$ cat config.mk
export PLATFORM = ihp-sg13g2
export DESIGN_NAME = andy_anim_ctrl
export DESIGN_NICKNAME = d
export VERILOG_FILES = /design/src/rtl/andy_anim_ctrl.sv
export SDC_FILE = /design/constraint.sdc
export NUM_CORES = 1
export LEC_CHECK = 0
export BUFFER_PORTS_ARGS = -buffer_cell sg13g2_buf_2
export CORE_ASPECT_RATIO = 0.9
export CORE_MARGIN = 25
export CORE_UTILIZATION = 39
export CTS_CLUSTER_DIAMETER = 100
export DETAILED_ROUTE_END_ITERATION = 8
export HOLD_SLACK_MARGIN = 0.1
export SLEW_MARGIN = 10
export SYNTH_ARGS = -nofsm -noshare
export SYNTH_HDL_FRONTEND = slang
export SYNTH_SLANG_ARGS = --single-unit
$ cat constraint.sdc
create_clock -name Clk -period 3.4 [get_ports Clk]
set_clock_uncertainty 0.2 [all_clocks]
set_input_delay 0.68 -clock Clk [delete_from_list [all_inputs] [get_ports Clk]]
set_output_delay 0.68 -clock Clk [all_outputs]
set_load 0.01 [all_outputs]
$ cat src/rtl/andy_anim_ctrl.sv
`timescale 1ns/1ps
`default_nettype none
// ============================================================================
//  Module   : andy_anim_ctrl
//  Purpose  : Per-character animation sequencer for Andy. Turns key intent,
//             hit events and game state into the registered state/frame pair
//             used by the sprite block, plus move/attack/block/KO signals.
//  Ports    : Clk, Reset_n (async, active-low), frame_clk (async ~60 Hz),
//             game_state[7:0], key_left/right/attack/defend, hit_in, hp_zero
//             -> character1_state[7:0], frame_num[7:0], move_l, move_r,
//             attack_hit, blocked (1-Clk strobes), die1, die_done (levels)
//  Revision : 1.0  initial release
// ============================================================================
module andy_anim_ctrl #(
    parameter int STAND_FRAMES   = 8,
    parameter int FORWARD_FRAMES = 5,
    parameter int BACK_FRAMES    = 5,
    parameter int ATTACK_FRAMES  = 9,
    parameter int ATTACK_HIT     = 4,
    parameter int HURT_FRAMES    = 4,
    parameter int DIE_FRAMES     = 12,
    parameter int FRAME_DIV      = 4
) (
    input  logic       Clk,
    input  logic       Reset_n,
    input  logic       frame_clk,
    input  logic [7:0] game_state,
    input  logic       key_left,
    input  logic       key_right,
    input  logic       key_attack,
    input  logic       key_defend,
    input  logic       hit_in,
    input  logic       hp_zero,
    output logic [7:0] character1_state,
    output logic [7:0] frame_num,
    output logic       move_l,
    output logic       move_r,
    output logic       attack_hit,
    output logic       blocked,
    output logic       die1,
    output logic       die_done
);

    function automatic int max2(input int a, input int b);
        return (a > b) ? a : b;
    endfunction

    localparam int c_MAX_FRAMES = max2(max2(max2(STAND_FRAMES, FORWARD_FRAMES),
                                            max2(BACK_FRAMES, ATTACK_FRAMES)),
                                       max2(HURT_FRAMES, DIE_FRAMES));
    localparam int c_FW = (c_MAX_FRAMES > 1) ? $clog2(c_MAX_FRAMES) : 1;
    localparam int c_DW = (FRAME_DIV > 1) ? $clog2(FRAME_DIV) : 1;

    typedef logic [c_FW-1:0] frame_t;
    typedef logic [c_DW-1:0] div_t;

    localparam frame_t c_STAND_LAST  = frame_t'(STAND_FRAMES - 1);
    localparam frame_t c_FWD_LAST    = frame_t'(FORWARD_FRAMES - 1);
    localparam frame_t c_BACK_LAST   = frame_t'(BACK_FRAMES - 1);
    localparam frame_t c_ATTACK_LAST = frame_t'(ATTACK_FRAMES - 1);
    localparam frame_t c_HURT_LAST   = frame_t'(HURT_FRAMES - 1);
    localparam frame_t c_DIE_LAST    = frame_t'(DIE_FRAMES - 1);
    localparam frame_t c_ATK_PRE     = frame_t'(ATTACK_HIT - 1);
    localparam div_t   c_DIV_LAST    = div_t'(FRAME_DIV - 1);

    typedef enum logic [2:0] {
        ST_STAND  = 3'd0,
        ST_ATTACK = 3'd1,
        ST_MOVEL  = 3'd2,
        ST_MOVER  = 3'd3,
        ST_HURT   = 3'd4,
        ST_DEFEND = 3'd5,
        ST_DIE    = 3'd6
    } state_t;

    // Registered state
    logic [1:0] r_sync_q;
    logic       r_fc_prev_q;
    logic       r_hit_prev_q;
    state_t     r_state_q;
    frame_t     r_frame_q;
    div_t       r_div_q;
    logic       r_pend_q;
    logic       r_move_l_q, r_move_r_q, r_attack_hit_q, r_blocked_q;
    logic       r_die1_q, r_die_done_q;

    // Next-state values
    state_t     w_state_d, w_next, w_key_state;
    frame_t     w_frame_d, w_last;
    div_t       w_div_d;
    logic       w_pend_d, w_restart;
    logic       w_move_l_d, w_move_r_d, w_attack_hit_d, w_blocked_d;
    logic       w_die1_d, w_die_done_d;

    logic w_tick, w_hit_rise, w_pend_eff, w_div_adv, w_locked;

    assign w_tick     = r_sync_q[1] & ~r_fc_prev_q;
    assign w_hit_rise = hit_in & ~r_hit_prev_q;
    // A hit edge arriving on the tick cycle itself still counts for that tick
    assign w_pend_eff = r_pend_q | w_hit_rise;
    assign w_div_adv  = (r_div_q == c_DIV_LAST);

    always_comb begin
        w_last = c_STAND_LAST;
        case (r_state_q)
            ST_ATTACK: w_last = c_ATTACK_LAST;
            ST_MOVEL:  w_last = c_BACK_LAST;
            ST_MOVER:  w_last = c_FWD_LAST;
            ST_HURT:   w_last = c_HURT_LAST;
            ST_DEFEND: w_last = '0;
            ST_DIE:    w_last = c_DIE_LAST;
            default:   w_last = c_STAND_LAST;
        endcase
    end

    // One-shots hold until the advance out of their last frame
    assign w_locked = ((r_state_q == ST_ATTACK) || (r_state_q == ST_HURT)) &&
                      !(w_div_adv && (r_frame_q == w_last));

    always_comb begin
        w_key_state = ST_STAND;
        if (key_defend)                  w_key_state = ST_DEFEND;
        else if (key_attack)             w_key_state = ST_ATTACK;
        else if (key_right && !key_left) w_key_state = ST_MOVER;
        else if (key_left && !key_right) w_key_state = ST_MOVEL;
    end

    always_comb begin
        w_state_d      = r_state_q;
        w_frame_d      = r_frame_q;
        w_div_d        = r_div_q;
        w_pend_d       = w_pend_eff;
        w_next         = r_state_q;
        w_restart      = 1'b0;
        w_move_l_d     = 1'b0;
        w_move_r_d     = 1'b0;
        w_attack_hit_d = 1'b0;
        w_blocked_d    = 1'b0;
        if (w_tick) begin
            w_pend_d = 1'b0;
            if (game_state != 8'd1) begin
                w_state_d = ST_STAND;
                w_frame_d = '0;
                w_div_d   = '0;
            end else begin
                if (hp_zero || (r_state_q == ST_DIE)) begin
                    w_next = ST_DIE;
                end else if (w_pend_eff && (r_state_q != ST_HURT) && (r_state_q != ST_DEFEND)) begin
                    w_next = ST_HURT;
                end else if (w_pend_eff && (r_state_q == ST_DEFEND)) begin
                    w_next      = ST_DEFEND;
                    w_blocked_d = 1'b1;
                end else if (w_locked) begin
                    w_next = r_state_q;
                end else begin
                    w_next = w_key_state;
                    // A finished one-shot always starts over, even attack->attack
                    w_restart = (r_state_q == ST_ATTACK) || (r_state_q == ST_HURT);
                end

                if ((w_next != r_state_q) || w_restart || (w_next == ST_DEFEND)) begin
                    w_frame_d = '0;
                    w_div_d   = '0;
                end else begin
                    w_div_d = w_div_adv ? '0 : r_div_q + 1'b1;
                    if (w_div_adv) begin
                        if (r_frame_q != w_last)
                            w_frame_d = r_frame_q + 1'b1;
                        else if (r_state_q != ST_DIE)
                            w_frame_d = '0;
                    end
                    w_attack_hit_d = (r_state_q == ST_ATTACK) && w_div_adv &&
                                     (r_frame_q == c_ATK_PRE);
                end
                w_state_d  = w_next;
                w_move_l_d = (w_next == ST_MOVEL);
                w_move_r_d = (w_next == ST_MOVER);
            end
        end
        w_die1_d     = (w_state_d == ST_DIE);
        w_die_done_d = w_die1_d && (w_frame_d == c_DIE_LAST);
    end

    always_ff @(posedge Clk or negedge Reset_n) begin
        if (!Reset_n) begin
            r_sync_q       <= '0;
            r_fc_prev_q    <= 1'b0;
            r_hit_prev_q   <= 1'b0;
            r_state_q      <= ST_STAND;
            r_frame_q      <= '0;
            r_div_q        <= '0;
            r_pend_q       <= 1'b0;
            r_move_l_q     <= 1'b0;
            r_move_r_q     <= 1'b0;
            r_attack_hit_q <= 1'b0;
            r_blocked_q    <= 1'b0;
            r_die1_q       <= 1'b0;
            r_die_done_q   <= 1'b0;
        end else begin
            r_sync_q       <= {r_sync_q[0], frame_clk};
            r_fc_prev_q    <= r_sync_q[1];
            r_hit_prev_q   <= hit_in;
            r_state_q      <= w_state_d;
            r_frame_q      <= w_frame_d;
            r_div_q        <= w_div_d;
            r_pend_q       <= w_pend_d;
            r_move_l_q     <= w_move_l_d;
            r_move_r_q     <= w_move_r_d;
            r_attack_hit_q <= w_attack_hit_d;
            r_blocked_q    <= w_blocked_d;
            r_die1_q       <= w_die1_d;
            r_die_done_q   <= w_die_done_d;
        end
    end

    assign character1_state = {5'd0, r_state_q};
    assign frame_num        = 8'(r_frame_q);
    assign move_l           = r_move_l_q;
    assign move_r           = r_move_r_q;
    assign attack_hit       = r_attack_hit_q;
    assign blocked          = r_blocked_q;
    assign die1             = r_die1_q;
    assign die_done         = r_die_done_q;

endmodule
`default_nettype wire

; Word level (Yosys, flattened, before mapping)
; Cells that the tools add are included.
[totals]
ff_bits = 20
elab_cells = 99
[op_classes]
n_addsub = 2
muxes = 41
eq_ne = 20
bitwise_logic = 5
reduce_logical = 18
[ops]
columns = op, n
row1 = 3-bit 2-to-1 mux, 9
row2 = 4-bit 2-to-1 mux, 6
row3 = 4-bit one-hot mux with 5 select lines, 1
row4 = 1-bit 2-to-1 mux, 19
row5 = 3-bit == test (second input constant), 5
row6 = 3-bit by 2-bit == test with 1-bit output (second input constant), 4
row7 = 2-bit 2-to-1 mux, 6
row8 = 1-bit logical AND, 10
row9 = 3-bit inequality test (second input constant), 3
row10 = 8-bit by 1-bit inequality test with 1-bit output (second input constant), 1
row11 = 4-bit by 1-bit adder with 4-bit output (second input constant), 1
row12 = 4-bit by 2-bit == test with 1-bit output (second input constant), 1
row13 = 4-bit == test, 1
row14 = 4-bit == test (second input constant), 1
row15 = 1-bit logical OR, 4
row16 = 4-bit inequality test, 1
row17 = 3-bit by 1-bit == test with 1-bit output (second input constant), 1
row18 = 1-bit zero test, 3
row19 = 3-bit inequality test, 1
row20 = 2-bit by 1-bit adder with 2-bit output (second input constant), 1
row21 = 1-bit AND, 2
row22 = 2-bit == test (second input constant), 1
row23 = 1-bit NOT, 2
row24 = 2-bit OR reduction, 1
row25 = 1-bit bitwise OR, 1

; Logic depth before layout (Yosys ltp)
; Gate-level depths: netlist of run 1.
[depth]
depth_word = 21
ltp_mapped = 11
ltp_nobuf = 9

; Worst setup path before layout of run 1
; Ideal clock, no wire load.
[synth_timing]
path_kind = in2reg
startpoint = in hit_in
endpoint = reg r_die_done_q (netlist: die_done)
setup_time_ns = 0.120
setup_slack_ns = 1.169
stages = 9
arrival_ns = 1.911
cell_sequence = nand2b_1 > nor2b_1 > a21oi_1 > a221oi_1 > o21ai_1 > nor4_2 > nand4_1 > a22oi_1 > and4_1
[synth_between]
elab_chain_len = 16
word_cells_on_any_way = 27
classes_between = eq/ne (4) / mux (15) / bitwise (2) / reduce/logical (6)
[synth_lines]
columns = element, line_no
row1 = from (decl), 32  ; input logic hit_in,
row2 = 1-bit AND (*), 98  ; assign w_hit_rise = hit_in & ~r_hit_prev_q;
row3 = 1-bit bitwise OR (*), 100  ; assign w_pend_eff = r_pend_q | w_hit_rise;
row4 = 1-bit logical AND (on tied branches), "150, 148"
row5 = 3-bit 2-to-1 mux / 1-bit logical AND (equally long branches), "150, 148"
row6 = 3-bit 2-to-1 mux, 148  ; end else if (w_pend_eff && (r_state_q != ST_HURT) && (r_state_q != ST_DEFEND)) begin
row7 = 3-bit 2-to-1 mux, 146  ; if (hp_zero || (r_state_q == ST_DIE)) begin
row8 = 3-bit 2-to-1 mux, 141  ; if (game_state != 8'd1) begin
row9 = 3-bit 2-to-1 mux, 139  ; if (w_tick) begin
row10 = (+2 left out), --
row11 = 1-bit logical OR (*), 161  ; if ((w_next != r_state_q) || w_restart || (w_next == ST_DEFEND)) begin
row12 = 4-bit 2-to-1 mux (*), 161
row13 = 4-bit 2-to-1 mux (*), 141
row14 = 4-bit 2-to-1 mux (*), 139
row15 = net w_frame_d[1], 89  ; frame_t w_frame_d, w_last;
row16 = 4-bit == test (*), 181  ; w_die_done_d = w_die1_d && (w_frame_d == c_DIE_LAST);
row17 = 1-bit logical AND (*), 181
row18 = net w_die_done_d, 93  ; logic w_die1_d, w_die_done_d;
row19 = to (signal assigned), 212  ; r_die_done_q <= w_die_done_d;
row20 = to (decl), 85  ; logic r_die1_q, r_die_done_q;
; The timed path passes the listed nets; every way through them passes the cells marked *. The select of a mux whose other input is x is not followed.
; A chain may end at the register's enable or synchronous reset.

; Final worst setup path of run 1
[layout_timing]
startpoint = reg r_state_q[1]
endpoint = reg r_die_done_q (netlist: die_done)
[layout_between]
elab_chain_len = 21
word_cells_on_any_way = 48
classes_between = eq/ne (15) / mux (21) / reduce/logical (12)
[layout_lines]
columns = element, line_no
row1 = from (decl), 80  ; state_t r_state_q;
row2 = from (signal assigned), 203  ; r_state_q <= w_state_d;
row3 = 3-bit by 2-bit == test with 1-bit output, 105  ; case (r_state_q)
row4 = 2-bit OR reduction (no line), --
row5 = 4-bit one-hot mux with 5 select lines, 105
row6 = 4-bit == test, 118  ; !(w_div_adv && (r_frame_q == w_last));
row7 = 1-bit logical AND, 118
row8 = 1-bit zero test, 118
row9 = 1-bit logical AND, 117  ; assign w_locked = ((r_state_q == ST_ATTACK) || (r_state_q == ST_HURT)) &&
row10 = 3-bit 2-to-1 mux, 153  ; end else if (w_locked) begin
row11 = (+5 left out), --
row12 = 3-bit inequality test, 161
row13 = 1-bit logical OR (2 in a row), 161
row14 = 4-bit 2-to-1 mux, 161
row15 = 4-bit 2-to-1 mux, 141
row16 = 4-bit 2-to-1 mux, 139
row17 = 4-bit == test, 181
row18 = 1-bit logical AND (*), 181
row19 = net w_die_done_d, 93
; Marks and branches as above.

==> results of run 1 <==
worst paths after layout:
kind | startpoint | end | slack [ns] | depth (start not counted)
min in group asynchronous | Reset_n | die_done | 0.53 | 1
min | r_div_q[1] | r_div_q[1] | 0.14 | 1
max in group asynchronous | Reset_n | r_state_q[1] | 2.19 | 2
min reg2reg | r_div_q[1] | r_div_q[1] | 0.14 | 1
max | r_state_q[1] | die_done | 0.85 | 10
max reg2reg | r_state_q[1] | die_done | 0.85 | 10
layer usage:
metal | vias to the layer above | routed length [µm]
Metal5 | - | 0
Metal2 | 637 | 2742
Metal1 | 743 | -
Metal4 | 0 | 118
Metal3 | 28 | 2727
power by group through the flow:
stage	Clock [mW]	Combinational, mW	Sequential, mW
floorplan	0	0.0194	0.324
global placement	0	0.0314	0.324
detailed placement	0	0.0313	0.324
CTS	0.107	0.0327	0.321
global route	0.116	0.0375	0.321
finish	0.104	0.0334	0.321
critical path: stages (launching register included):
cell and delay [ns]:
dfrbpq_1 0.22, buf_1 0.16, nand3b_1 0.19, o21ai_1 0.13
xnor2_1 0.17, a221oi_1 0.37, a221oi_1 0.25, nor4_2 0.29
nand3_1 0.16, a22oi_1 0.12, and4_1 0.17
cell type report:
type	count	area (µm²)
clock buffer	5	72.58
fill	404	3496
inverter	15	81.65
multi-input combinational	137	1395
sequential	20	979.8
tie	9	65.32
timing repair buffer	41	368.3
kinds of logic after synthesis:
group                  count (synthesis)  synth area share
AO/OA/AOI/OAI                         41            0.1680
XOR/XNOR                               4           0.02241
buffers and inverters                 28           0.08054
flip-flops                            20            0.3782
multiplexers                           1          0.007004
other                                  1          0.002801
AND/OR/NAND/NOR                       91            0.3411
stage by stage:
| step | cells | utilization | setup WS, ns | hold WS, ns |
|---|---|---|---|---|
| finish | 227 | 0.4587 | 0.8546 | 0.1450 |
| global route | 227 | 0.4587 | 0.5895 | 0.1729 |
| CTS | 227 | 0.4587 | 0.8760 | 0.1442 |
| detailed placement | 220 | 0.4424 | 0.8596 | -0.009606 |
| global placement | 220 | 0.4424 | 0.8891 | -0.01361 |
| floorplan | 194 | - | 1.169 | -0.01642 |
what timing repair did:
| action | 4_1_cts | 5_1_grt |
|---|---|---|
| resized for setup | 0 | 0 |
| hold buffers | 2 | 0 |
| hold endpoints to repair | 2 | 0 |
state kept, by name, indices dropped and copies added (netlist names), 2 cells and up:
| signal | cells |
|---|---|
| r_sync_q | 2 |
| r_div_q | 2 |
| r_state_q | 3 |
| r_frame_q | 4 |
synth_stat cells, drive strengths merged (2+ instances only):
cell type,instances
nor2,21
o21ai,16
xnor2,3
and2,3
a21o,5
nor2b,5
dfrbpq,20
nand3,6
nand4,4
nand2,12
a21oi,7
inv,15
a22oi,7
or4,5
nor4,7
a221oi,6
and4,5
nand2b,10
or2,4
and3,2
buf,13
nor3,4
nand3b,3
==> impl_metrics.prom, run 1 <==
# TYPE chip_impl_metric gauge
chip_impl_info{name="status",value="finished clean"} 1
chip_impl_metric{name="fmax",unit="MHz"} 392.9
chip_impl_info{name="tritoncts",value="built"} 1
chip_impl_metric{name="placed_area",unit="mm²"} 0.002858
chip_impl_metric{name="combPwrFrac",unit=""} 0.073
chip_impl_metric{name="globalRouteTotalUtil",unit=""} 0.04615
chip_impl_metric{name="power.total",unit="mW"} 0.4579
chip_impl_metric{name="ir_drop",unit="V"} 0.0005683
chip_impl_metric{name="io-pin-count",unit=""} 39
chip_impl_metric{name="synthesis.area_per_instance",unit="µm²"} 13.93
chip_impl_metric{name="swShare",unit=""} 0.1518
chip_impl_metric{name="num_vias",unit=""} 1408
chip_impl_metric{name="worst_slew_margin_rel",unit=""} 0.8575
chip_impl_info{name="worst_setup_path_end_kind",value="flop"} 1
chip_impl_info{name="hold_path_class",value="flop to flop"} 1
chip_impl_metric{name="synth_cells",unit=""} 186
chip_impl_metric{name="half_perimeter_wire_length_after_detailed_placement",unit="µm"} 4527
chip_impl_metric{name="use_metal2",unit=""} 0.1080
chip_impl_metric{name="drv_cap",unit=""} 0
chip_impl_metric{name="grtUsagemetal3",unit=""} 0.07916
chip_impl_metric{name="synthToLayoutAreaGrowth",unit="%"} 14.36
chip_impl_metric{name="cts_inserted_buffers",unit=""} 5
chip_impl_metric{name="die_area",unit="mm²"} 0.01731
chip_impl_metric{name="first_global_vias",unit=""} 1474
chip_impl_metric{name="globalRouteOverflowTotal",unit=""} 0
chip_impl_info{name="timing.setup.critical_path_class",value="flop to flop"} 1
chip_impl_metric{name="die_x",unit="µm"} 135.9
chip_impl_metric{name="drt-wirelength-per-cell",unit="µm"} 24.62
chip_impl_metric{name="drt_drc_violations_left",unit=""} 0
chip_impl_info{name="final_common_cell",value="buf_2"} 1
chip_impl_metric{name="floorplan.initialDensity",unit=""} 0.4011
chip_impl_metric{name="ys_ff_latch",unit=""} 20
chip_impl_metric{name="drt_iter0_markers",unit=""} 94
chip_impl_metric{name="cts-htree-levels",unit=""} 2
chip_impl_metric{name="final_hold_viol_count",unit=""} 0
chip_impl_metric{name="grt_max_degree",unit=""} 9
chip_impl_metric{name="count_of_endpoints_failing_setup_in_the_final_report",unit=""} 0
chip_impl_metric{name="nets",unit=""} 246
chip_impl_metric{name="final.min_clock_period",unit="ns"} 2.545
chip_impl_metric{name="final_max_slew_viol_count",unit=""} 0
chip_impl_info{name="ys.flop_type",value="dfrbpq_1"} 1
chip_impl_metric{name="die_height",unit="µm"} 127.3
chip_impl_metric{name="power.share.sequential",unit=""} 0.701
chip_impl_metric{name="layout_worst_path_cycle_share",unit=""} 0.7487
chip_impl_metric{name="antenna_found_initial",unit=""} 0
chip_impl_metric{name="leakage",unit="nW"} 227.5
chip_impl_metric{name="path_clk_slew",unit="ns"} 0.04
chip_impl_info{name="grt_most_used_layer",value="Metal2"} 1
chip_impl_metric{name="tap-cell-count",unit=""} 0
chip_impl_metric{name="avgViaCountPerCell",unit=""} 6.203
chip_impl_metric{name="synth_cell_types",unit=""} 30
chip_impl_metric{name="crit_fanout",unit=""} 7
chip_impl_metric{name="grt_pass1_wl",unit="µm"} 9014
chip_impl_metric{name="final_area",unit="mm²"} 0.002963
chip_impl_metric{name="clock-sinks",unit=""} 20
chip_impl_metric{name="worst-slew-pin-transition",unit="ns"} 0.3573
chip_impl_metric{name="power_report.internal_total",unit="mW"} 0.3882
chip_impl_metric{name="clock_path_buffers",unit=""} 2
chip_impl_metric{name="syn-cell-area",unit="mm²"} 0.002591
chip_impl_metric{name="antennaDiodeCount",unit=""} 0
chip_impl_metric{name="clkPwrFrac",unit=""} 0.226
chip_impl_metric{name="drt-pass1-iter-count",unit=""} 4
chip_impl_metric{name="max_fanout_violation_count",unit=""} 0
chip_impl_info{name="clockRootBuffer",value="buf_4"} 1
chip_impl_metric{name="critical_path_arrival",unit="ns"} 2.41
chip_impl_metric{name="metal4_usage_grt",unit=""} 0.0005385
chip_impl_info{name="synth_top_cells_by_area",value="dfrbpq_1 38%, nor2_1 5.6%, o21ai_1 5.6%"} 1
chip_impl_info{name="rsz0062_at_grt",value="false"} 1
chip_impl_metric{name="num_rows",unit=""} 20
chip_impl_metric{name="worst_skew_pair.late_latency",unit="ns"} 0.19
chip_impl_metric{name="net_switching_component_of_the_power",unit="mW"} 0.06952
chip_impl_metric{name="final_wtd_congestion",unit=""} 0.5463
chip_impl_metric{name="cts_setup_buffers",unit=""} 0
chip_impl_metric{name="postRouteAntennaNets",unit=""} 0
chip_impl_metric{name="fin_tns_setup",unit="ns"} 0
chip_impl_metric{name="critPathRequiredTime",unit="ns"} 3.27
chip_impl_info{name="synth.largest_area_cell",value="dfrbpq_1"} 1
chip_impl_metric{name="port_buffers",unit=""} 29
chip_impl_metric{name="yosysWarningCount",unit=""} 1
chip_impl_info{name="layout.cells.most_common_list",value="29 x buf_2, 20 x nor2_1, 20 x dfrbpq_1, 16 x o21ai_1, 15 x inv_1"} 1
chip_impl_metric{name="route.final.wire_length",unit="µm"} 5588
chip_impl_info{name="setup.worst_path.start_class",value="flop"} 1
chip_impl_metric{name="core_area",unit="mm²"} 0.006459
chip_impl_metric{name="synth_top_cell_area_share",unit=""} 0.3782
chip_impl_metric{name="layout-drive-gt1-share",unit=""} 0.1674
chip_impl_metric{name="post_synthesis_sequential_area_ratio",unit=""} 0.3782
chip_impl_metric{name="power-per-cell-area",unit="mW/mm²"} 154.5
(Power assumes the default switching activity.)
==> run 2: changes to the inputs <==
--- a/config.mk
+++ b/config.mk
@@ -5,6 +5,7 @@
 export SDC_FILE = /design/constraint.sdc
 export NUM_CORES = 1
 export LEC_CHECK = 0
+export ABC_AREA = 1
 export BUFFER_PORTS_ARGS = -buffer_cell sg13g2_buf_2
 export CORE_ASPECT_RATIO = 0.9
 export CORE_MARGIN = 25
==> constraint.sdc (replaced) <==
create_clock -name Clk -period 2.1 [get_ports Clk]
set_clock_uncertainty 0.2 [all_clocks]
set_input_delay 0.42 -clock Clk [delete_from_list [all_inputs] [get_ports Clk]]
set_output_delay 0.42 -clock Clk [all_outputs]
set_load 0.01 [all_outputs]
==> run 2 against run 1 <==
  * Synthesized cell count shrank 9.7%
  * Hold slack worse by 0.025 ns
  * Combinational power is 49% higher
  * Cell count shrank 2.6%
  * Sequential power grew 62%
  * Total power grew 60%
  * Register-to-register slack got worse by 0.65 ns
  * Design area shrank 7.5%
  * Utilization is 5.0 points higher
  * Setup slack worse by 0.65 ns
  * Fmax increased by 34%
  * Global-route usage is 0.16 points lower
  * Highest routed layer unchanged
==> impl_metrics.prom, run 2 <==
# TYPE chip_impl_metric gauge
chip_impl_info{name="crit_start",value="r_state_q[1]"} 1
chip_impl_info{name="min_delay_worst_endpoint",value="r_sync_q[0]"} 1
chip_impl_metric{name="worst-path-buf-inv",unit=""} 1
chip_impl_metric{name="postRouteAntennaNets",unit=""} 0
chip_impl_metric{name="grt_pass1_wl",unit="µm"} 7804
chip_impl_metric{name="post_synthesis_sequential_area_ratio",unit=""} 0.4376
chip_impl_info{name="crit-reg2reg-capture",value="die_done"} 1
chip_impl_metric{name="antennaDiodeCount",unit=""} 0
chip_impl_metric{name="fmax",unit="MHz"} 526.4
chip_impl_metric{name="power-per-cell-area",unit="mW/mm²"} 267.9
chip_impl_info{name="leading_registers_by_flop_count",value="r_frame_q x4, r_state_q x3"} 1
chip_impl_metric{name="synth_top_cell_area_share",unit=""} 0.4376
chip_impl_metric{name="final_wtd_congestion",unit=""} 0.5172
chip_impl_info{name="cp_max_stage_cell",value="dfrbpq_2"} 1
chip_impl_info{name="hold_path_class",value="primary input to flop"} 1
chip_impl_metric{name="max_fanout_violation_count",unit=""} 0
chip_impl_metric{name="globalRouteTotalUtil",unit=""} 0.04459
chip_impl_metric{name="ys_ff_latch",unit=""} 20
chip_impl_info{name="critical_path.reg2reg.startpoint",value="r_state_q[1]"} 1
chip_impl_metric{name="worst-path-stages",unit=""} 18
chip_impl_info{name="synth.largest_area_cell",value="dfrbpq_1"} 1
chip_impl_metric{name="tap-cell-count",unit=""} 0
chip_impl_metric{name="crit_fanout",unit=""} 8
chip_impl_metric{name="synthesis.area_per_instance",unit="µm²"} 13.33
chip_impl_metric{name="antenna_found_initial",unit=""} 0
chip_impl_metric{name="leakage",unit="nW"} 175.3
chip_impl_metric{name="drv_cap",unit=""} 0
chip_impl_info{name="synth.cells.most_frequent",value="33 x nand2_1, 20 x dfrbpq_1, 20 x inv_1, 15 x nand3_1, 15 x nor2_1"} 1
chip_impl_metric{name="final_area",unit="mm²"} 0.002740
chip_impl_metric{name="drt_iter0_markers",unit=""} 86
chip_impl_metric{name="layout_worst_path_cycle_share",unit=""} 0.9046
chip_impl_metric{name="first_global_vias",unit=""} 1227
chip_impl_metric{name="clock_path_buffers",unit=""} 2
chip_impl_metric{name="synth_cells",unit=""} 168
chip_impl_metric{name="worst_slew_margin_rel",unit=""} 0.9106
chip_impl_metric{name="layout-drive-gt1-share",unit=""} 0.2670
chip_impl_metric{name="metal4RoutedLength",unit="µm"} 320
chip_impl_metric{name="die_height",unit="µm"} 121.9
chip_impl_metric{name="worst_skew_pair.late_latency",unit="ns"} 0.18
chip_impl_metric{name="clock-sinks",unit=""} 20
chip_impl_metric{name="grtUsagemetal3",unit=""} 0.06635
chip_impl_metric{name="worst-r2r-setup-slack",unit="ns"} 0.20
chip_impl_metric{name="synthToLayoutAreaGrowth",unit="%"} 22.37
chip_impl_metric{name="yosysWarningCount",unit=""} 1
chip_impl_metric{name="drt_drc_violations_left",unit=""} 0
chip_impl_metric{name="die_area",unit="mm²"} 0.01583
chip_impl_info{name="worst_setup_path_end_kind",value="flop"} 1
chip_impl_info{name="synth_top_cells_by_area",value="dfrbpq_1 44%, nand2_1 11%, nand3_1 6.1%"} 1
chip_impl_metric{name="num_rows",unit=""} 18
chip_impl_metric{name="core_area",unit="mm²"} 0.005389
chip_impl_metric{name="postLayoutCoreUtil",unit=""} 0.5084
chip_impl_info{name="timing.setup.critical_path_class",value="flop to flop"} 1
chip_impl_metric{name="avgViaCountPerCell",unit=""} 5.611
chip_impl_info{name="grt_most_used_layer",value="Metal2"} 1
chip_impl_metric{name="die_x",unit="µm"} 129.9
chip_impl_metric{name="nets",unit=""} 240
chip_impl_metric{name="drt-pass1-iter-count",unit=""} 4
chip_impl_info{name="tritoncts",value="built"} 1
chip_impl_metric{name="r2r_cells",unit=""} 18
chip_impl_metric{name="critical_path_arrival",unit="ns"} 1.76
chip_impl_metric{name="detail_route.wirelength.metal2",unit="µm"} 2657
chip_impl_info{name="status",value="finished clean"} 1
chip_impl_metric{name="route.final.wire_length",unit="µm"} 5021
chip_impl_metric{name="final_max_slew_viol_count",unit=""} 0
chip_impl_metric{name="largest_register_ff_count",unit=""} 4
chip_impl_metric{name="fillerInstances",unit=""} 338
chip_impl_info{name="final_common_cell",value="nand2_1"} 1
chip_impl_info{name="critical-path-top-delay-family",value="simple AND/OR/NAND/NOR gates"} 1
chip_impl_metric{name="metal3_length",unit="µm"} 2043
chip_impl_info{name="yosys.cell_count.top_type",value="nand2_1"} 1
chip_impl_metric{name="critPathRequiredTime",unit="ns"} 1.96
chip_impl_info{name="worst_path_cell_chain",value="inv_4, nand2_2, nand2_1, nand2_1, nand2_1, nor2_1, nand3_1, nand2_2, nand2_1, nand2_1, nand2_2, nand2_1, nand2_2, nor2_2, nand3_1, nand2_2, nand2_2, nor3_2"} 1
chip_impl_metric{name="syn-cell-area",unit="mm²"} 0.002239
chip_impl_info{name="register_name_with_the_most_flops",value="r_frame_q"} 1
chip_impl_metric{name="floorplan.initialDensity",unit=""} 0.4155
chip_impl_metric{name="worst-slew-pin-transition",unit="ns"} 0.2243
chip_impl_info{name="clockRootBuffer",value="buf_4"} 1
chip_impl_metric{name="worst_hold_path.num_cells",unit=""} 1
chip_impl_info{name="layout.cells.most_common_list",value="33 x nand2_1, 31 x buf_2, 20 x inv_1, 17 x dfrbpq_1, 16 x buf_1"} 1
chip_impl_metric{name="port_buffers",unit=""} 29
chip_impl_metric{name="count_of_endpoints_failing_setup_in_the_final_report",unit=""} 0
chip_impl_metric{name="drt-wirelength-per-cell",unit="µm"} 22.72
chip_impl_metric{name="cts_inserted_buffers",unit=""} 5
chip_impl_metric{name="placed_area",unit="mm²"} 0.002562
chip_impl_metric{name="critical-path-max-stage-delay",unit="ns"} 0.24
chip_impl_metric{name="ir_drop",unit="V"} 0.002988
chip_impl_metric{name="synth_cell_types",unit=""} 25
chip_impl_metric{name="final.min_clock_period",unit="ns"} 1.900
chip_impl_metric{name="num_vias",unit=""} 1240
chip_impl_info{name="rsz0062_at_grt",value="false"} 1
chip_impl_metric{name="use_metal2",unit=""} 0.1197
chip_impl_metric{name="path_clk_slew",unit="ns"} 0.04
chip_impl_metric{name="globalRouteOverflowTotal",unit=""} 0
chip_impl_metric{name="fin_tns_setup",unit="ns"} 0
chip_impl_metric{name="io-pin-count",unit=""} 39
chip_impl_info{name="setup.worst_path.start_class",value="flop"} 1
chip_impl_metric{name="metal4_usage_grt",unit=""} 0
chip_impl_metric{name="grt_max_degree",unit=""} 9
chip_impl_info{name="hold_path_start",value="frame_clk"} 1
chip_impl_metric{name="final_hold_viol_count",unit=""} 0
chip_impl_metric{name="cts-htree-levels",unit=""} 2
chip_impl_info{name="ys.flop_type",value="dfrbpq_1"} 1
chip_impl_metric{name="half_perimeter_wire_length_after_detailed_placement",unit="µm"} 4136
## run 2: kinds of logic after synthesis
| logic type | synth area share |
|---|---|
| and+or+nand+nor | 0.3549 |
| xor gates and xnor gates | 0.03241 |
| buffers and inverters | 0.09076 |
| other | 0.003241 |
| AOI/OAI and AO/OA | 0.08104 |
| DFF | 0.4376 |
## run 2: per-stage QoR
step	total power, mW	std cells	setup slack (ns)	hold WS, ns
after detailed placement	0.5701	205	0.1316	-0.008676
after global routing	0.7619	221	0.001291	0.1018
after global placement	0.5689	205	0.1438	-0.01288
after CTS	0.7383	212	0.1094	0.1126
final	0.7340	221	0.2003	0.1195
after floorplan	0.5501	176	0.3031	-0.01642
## run 2: metal layers
metal   vias up  part of all wire
Metal1      647                 -
Metal2      542              0.53
Metal3       51              0.41
Metal4        0             0.064
Metal5        -                 0
## run 2: how the worst max path moves through the flow
stage	slack (ns)	end
after floorplan	0.30	die_done
after detailed placement	0.13	die_done
final	0.20	die_done
after global placement	0.14	die_done
after CTS	0.11	die_done
after global routing	0.001	die_done
## run 2: cell type report
| class | instances | area [µm²] | area share |
|---|---|---|---|
| multi-input combinational | 115 | 1049 | 0.3828 |
| inverter | 23 | 137.9 | 0.05033 |
| clock buffer | 5 | 72.58 | 0.02649 |
| tie | 9 | 65.32 | 0.02384 |
| timing repair buffer | 49 | 430.0 | 0.1570 |
| sequential | 20 | 985.2 | 0.3596 |
## run 2: worst reg2reg max path, stage by stage, from the launching register on
cell	delay [ns]
dfrbpq_2	0.24
inv_4	0.05
nand2_2	0.06
nand2_1	0.07
nand2_1	0.04
nand2_1	0.05
nor2_1	0.08
nand3_1	0.20
nand2_2	0.08
nand2_1	0.06
nand2_1	0.06
nand2_2	0.09
nand2_1	0.06
nand2_2	0.07
nor2_2	0.10
nand3_1	0.11
nand2_2	0.05
nand2_2	0.06
nor3_2	0.06
## run 2: where the power goes
group | total (mW) | internal (mW) | switching (mW)
registers | 0.520 | 0.518 | 0.00140
logic | 0.0499 | 0.0199 | 0.0299
clock network | 0.164 | 0.0873 | 0.0770
## run 2: repair_timing
| action | in CTS | in global routing |
|---|---|---|
| endpoints found under the setup margin | 0 | 4 |
| resized for setup | 0 | 3 |
| endpoints found under the hold margin | 2 | 0 |
| setup buffers | 0 | 9 |
| hold buffers | 2 | 0 |
==> run 3: changes to the inputs <==
--- a/config.mk
+++ b/config.mk
@@ -5,7 +5,6 @@
 export SDC_FILE = /design/constraint.sdc
 export NUM_CORES = 1
 export LEC_CHECK = 0
-export ABC_AREA = 1
 export BUFFER_PORTS_ARGS = -buffer_cell sg13g2_buf_2
 export CORE_ASPECT_RATIO = 0.9
 export CORE_MARGIN = 25
@@ -13,7 +12,6 @@
 export CTS_CLUSTER_DIAMETER = 100
 export DETAILED_ROUTE_END_ITERATION = 8
 export HOLD_SLACK_MARGIN = 0.1
-export SLEW_MARGIN = 10
 export SYNTH_ARGS = -nofsm -noshare
 export SYNTH_HDL_FRONTEND = slang
 export SYNTH_SLANG_ARGS = --single-unit
==> run 3 against run 2 <==
  * Via count up 27%
  * Highest routed layer unchanged
  * Routed wire length up 24%
  * Setup slack worse by 0.092 ns
  * Register-to-register slack lost 0.09 ns
==> impl_metrics.prom, run 3 (same netlist as run 1, synthesis figures left out) <==
# TYPE chip_impl_metric gauge
chip_impl_metric{name="clock_path_buffers",unit=""} 2
chip_impl_metric{name="globalRouteOverflowTotal",unit=""} 0
chip_impl_metric{name="layout-drive-gt1-share",unit=""} 0.2146
chip_impl_metric{name="worst-r2r-setup-slack",unit="ns"} 0.11
chip_impl_metric{name="drt_drc_violations_left",unit=""} 0
chip_impl_metric{name="tap-cell-count",unit=""} 0
chip_impl_metric{name="die_area",unit="mm²"} 0.01731
chip_impl_info{name="critical-path-top-delay-family",value="compound AO/OA/AOI/OAI gates"} 1
chip_impl_metric{name="worst-slew-pin-transition",unit="ns"} 0.2206
chip_impl_metric{name="nets",unit=""} 280
chip_impl_metric{name="antennaDiodeCount",unit=""} 0
chip_impl_metric{name="final_wtd_congestion",unit=""} 0.5358
chip_impl_metric{name="layout_worst_path_cycle_share",unit=""} 0.9483
chip_impl_metric{name="final.setup.worst_slack",unit="ns"} 0.1086
chip_impl_metric{name="die_x",unit="µm"} 135.9
chip_impl_info{name="hold_path_class",value="primary input to flop"} 1
chip_impl_metric{name="placed_instances",unit=""} 244
chip_impl_metric{name="grt_pass1_wl",unit="µm"} 9475
chip_impl_info{name="tritoncts",value="built"} 1
chip_impl_metric{name="critical-path-max-stage-delay",unit="ns"} 0.21
chip_impl_metric{name="drt_iter0_markers",unit=""} 88
chip_impl_metric{name="globalRouteTotalUtil",unit=""} 0.04816
chip_impl_info{name="cp_max_stage_cell",value="dfrbpq_2"} 1
chip_impl_metric{name="ir_drop",unit="V"} 0.001713
chip_impl_info{name="status",value="finished clean"} 1
chip_impl_metric{name="dpl_worst_slack",unit="ns"} -0.05733
chip_impl_metric{name="grt_max_degree",unit=""} 9
chip_impl_metric{name="path_clk_slew",unit="ns"} 0.04
chip_impl_metric{name="num_vias",unit=""} 1577
chip_impl_metric{name="count_of_endpoints_failing_setup_in_the_final_report",unit=""} 0
chip_impl_info{name="timing.setup.critical_path_class",value="flop to flop"} 1
chip_impl_metric{name="cts-htree-levels",unit=""} 2
chip_impl_metric{name="route.final.wire_length",unit="µm"} 6206
chip_impl_metric{name="final.min_clock_period",unit="ns"} 1.991
chip_impl_info{name="clockRootBuffer",value="buf_4"} 1
chip_impl_metric{name="antenna_found_initial",unit=""} 0
chip_impl_metric{name="fmax",unit="MHz"} 502.2
chip_impl_metric{name="cts_inserted_buffers",unit=""} 5
chip_impl_metric{name="multi_input_area",unit="mm²"} 0.001426
chip_impl_metric{name="half_perimeter_wire_length_after_detailed_placement",unit="µm"} 4856
chip_impl_info{name="final_common_cell",value="buf_2"} 1
chip_impl_metric{name="core_area",unit="mm²"} 0.006459
chip_impl_metric{name="power-per-cell-area",unit="mW/mm²"} 228.6
chip_impl_metric{name="critPathRequiredTime",unit="ns"} 1.97
chip_impl_metric{name="fillerInstances",unit=""} 403
chip_impl_metric{name="drv_cap",unit=""} 0
chip_impl_metric{name="finalHoldWorstSlack",unit="ns"} 0.1257
chip_impl_info{name="layout.cells.most_common_list",value="38 x buf_2, 33 x buf_1, 20 x nor2_1, 17 x dfrbpq_1, 16 x o21ai_1"} 1
chip_impl_metric{name="metal4RoutedLength",unit="µm"} 298
chip_impl_metric{name="floorplan.initialDensity",unit=""} 0.4011
chip_impl_metric{name="drt-wirelength-per-cell",unit="µm"} 23.78
chip_impl_metric{name="critical_path_arrival",unit="ns"} 1.86
chip_impl_metric{name="final_hold_viol_count",unit=""} 0
chip_impl_metric{name="worst_skew_pair.late_latency",unit="ns"} 0.19
chip_impl_metric{name="max_fanout_violation_count",unit=""} 0
chip_impl_metric{name="first_global_vias",unit=""} 1578
chip_impl_metric{name="postRouteAntennaNets",unit=""} 0
chip_impl_metric{name="largest_register_ff_count",unit=""} 4
chip_impl_info{name="register_name_with_the_most_flops",value="r_frame_q"} 1
chip_impl_info{name="worst_path_cell_chain",value="nand2b_2, o21ai_1, xnor2_1, a221oi_1, buf_2, a21o_1, buf_2, and3_1, a22oi_1, a22oi_1, and4_1"} 1
chip_impl_metric{name="metal3_length",unit="µm"} 2944
chip_impl_metric{name="detail_route.wirelength.metal2",unit="µm"} 2963
chip_impl_metric{name="num_rows",unit=""} 20
chip_impl_metric{name="synthToLayoutAreaGrowth",unit="%"} 26.82
chip_impl_metric{name="crit_fanout",unit=""} 7
chip_impl_metric{name="placed_area",unit="mm²"} 0.003037
chip_impl_metric{name="worst_slew_margin_rel",unit=""} 0.9120
chip_impl_info{name="leading_registers_by_flop_count",value="r_frame_q x4, r_state_q x3"} 1
chip_impl_metric{name="port_buffers",unit=""} 29
chip_impl_metric{name="ff_latch_area",unit="µm²"} 985.2
chip_impl_metric{name="final_area",unit="mm²"} 0.003286
chip_impl_info{name="worst_setup_path_end_kind",value="flop"} 1
chip_impl_metric{name="final_max_slew_viol_count",unit=""} 0
chip_impl_info{name="setup.worst_path.start_class",value="flop"} 1
chip_impl_metric{name="finalNonFillerCells",unit=""} 261
chip_impl_metric{name="drt-pass1-iter-count",unit=""} 4
chip_impl_metric{name="worst-path-buf-inv",unit=""} 2
chip_impl_metric{name="io-pin-count",unit=""} 39
chip_impl_metric{name="clock-sinks",unit=""} 20
chip_impl_metric{name="die_height",unit="µm"} 127.3
chip_impl_metric{name="leakage",unit="nW"} 208.4
chip_impl_metric{name="avgViaCountPerCell",unit=""} 6.042
run 3: report_power, final:
| group | internal, mW | total (mW) | switching [mW] |
|---|---|---|---|
| logic | 0.0274 | 0.0604 | 0.0330 |
| clock network | 0.0875 | 0.171 | 0.0836 |
| registers | 0.518 | 0.520 | 0.00191 |
| total | 0.633 | 0.751 | 0.119 |
run 3: layer usage:
metal,GRT usage,part of all wire
Metal2,0.1115,0.48
Metal5,0,0
Metal3,0.08356,0.47
Metal4,0.0005385,0.048
run 3: worst register-to-register path: stages (launching register included):
cell	delay, ns
dfrbpq_2	0.21
nand2b_2	0.13
o21ai_1	0.15
xnor2_1	0.11
a221oi_1	0.21
buf_2	0.15
a21o_1	0.14
buf_2	0.10
and3_1	0.12
a22oi_1	0.07
a22oi_1	0.10
and4_1	0.17
run 3: final cells by class:
type                       instances  area share
multi-input combinational        137      0.4340
sequential                        20      0.2998
timing repair buffer              75      0.1993
inverter                          15     0.02485
clock buffer                       5     0.02209
tie                                9     0.01988
run 3: repair_timing:
| item | CTS | global route |
|---|---|---|
| gates resized for setup | 0 | 17 |
| hold buffers | 2 | 0 |
| pin swaps | 1 | 13 |
| setup buffers | 1 | 9 |
| setup endpoints to repair | 1 | 6 |
| endpoints found under the hold margin | 2 | 0 |
run 3: path summary, 6_finish.rpt:
kind / startpoint / to / cells past startpoint
worst min-delay path: hit_in / r_hit_prev_q / 1
max in group asynchronous: Reset_n / r_state_q[1] / 2
min in group asynchronous: Reset_n / attack_hit / 1
worst max register to register: r_state_q[1] / die_done / 11
worst max-delay path: r_state_q[1] / die_done / 11
worst min register to register: r_div_q[0] / r_div_q[0] / 2
run 3: metrics by stage:
| step | TNS (ns) | utilization | power, mW |
|---|---|---|---|
| after global routing | -0.004918 | 0.5087 | 0.7788 |
| after CTS | 0 | 0.4879 | 0.7501 |
| final | 0 | 0.5087 | 0.7513 |
| after floorplan | 0 | - | 0.5564 |
| after detailed placement | -0.05733 | 0.4702 | 0.5805 |
| after global placement | -0.009305 | 0.4702 | 0.5802 |
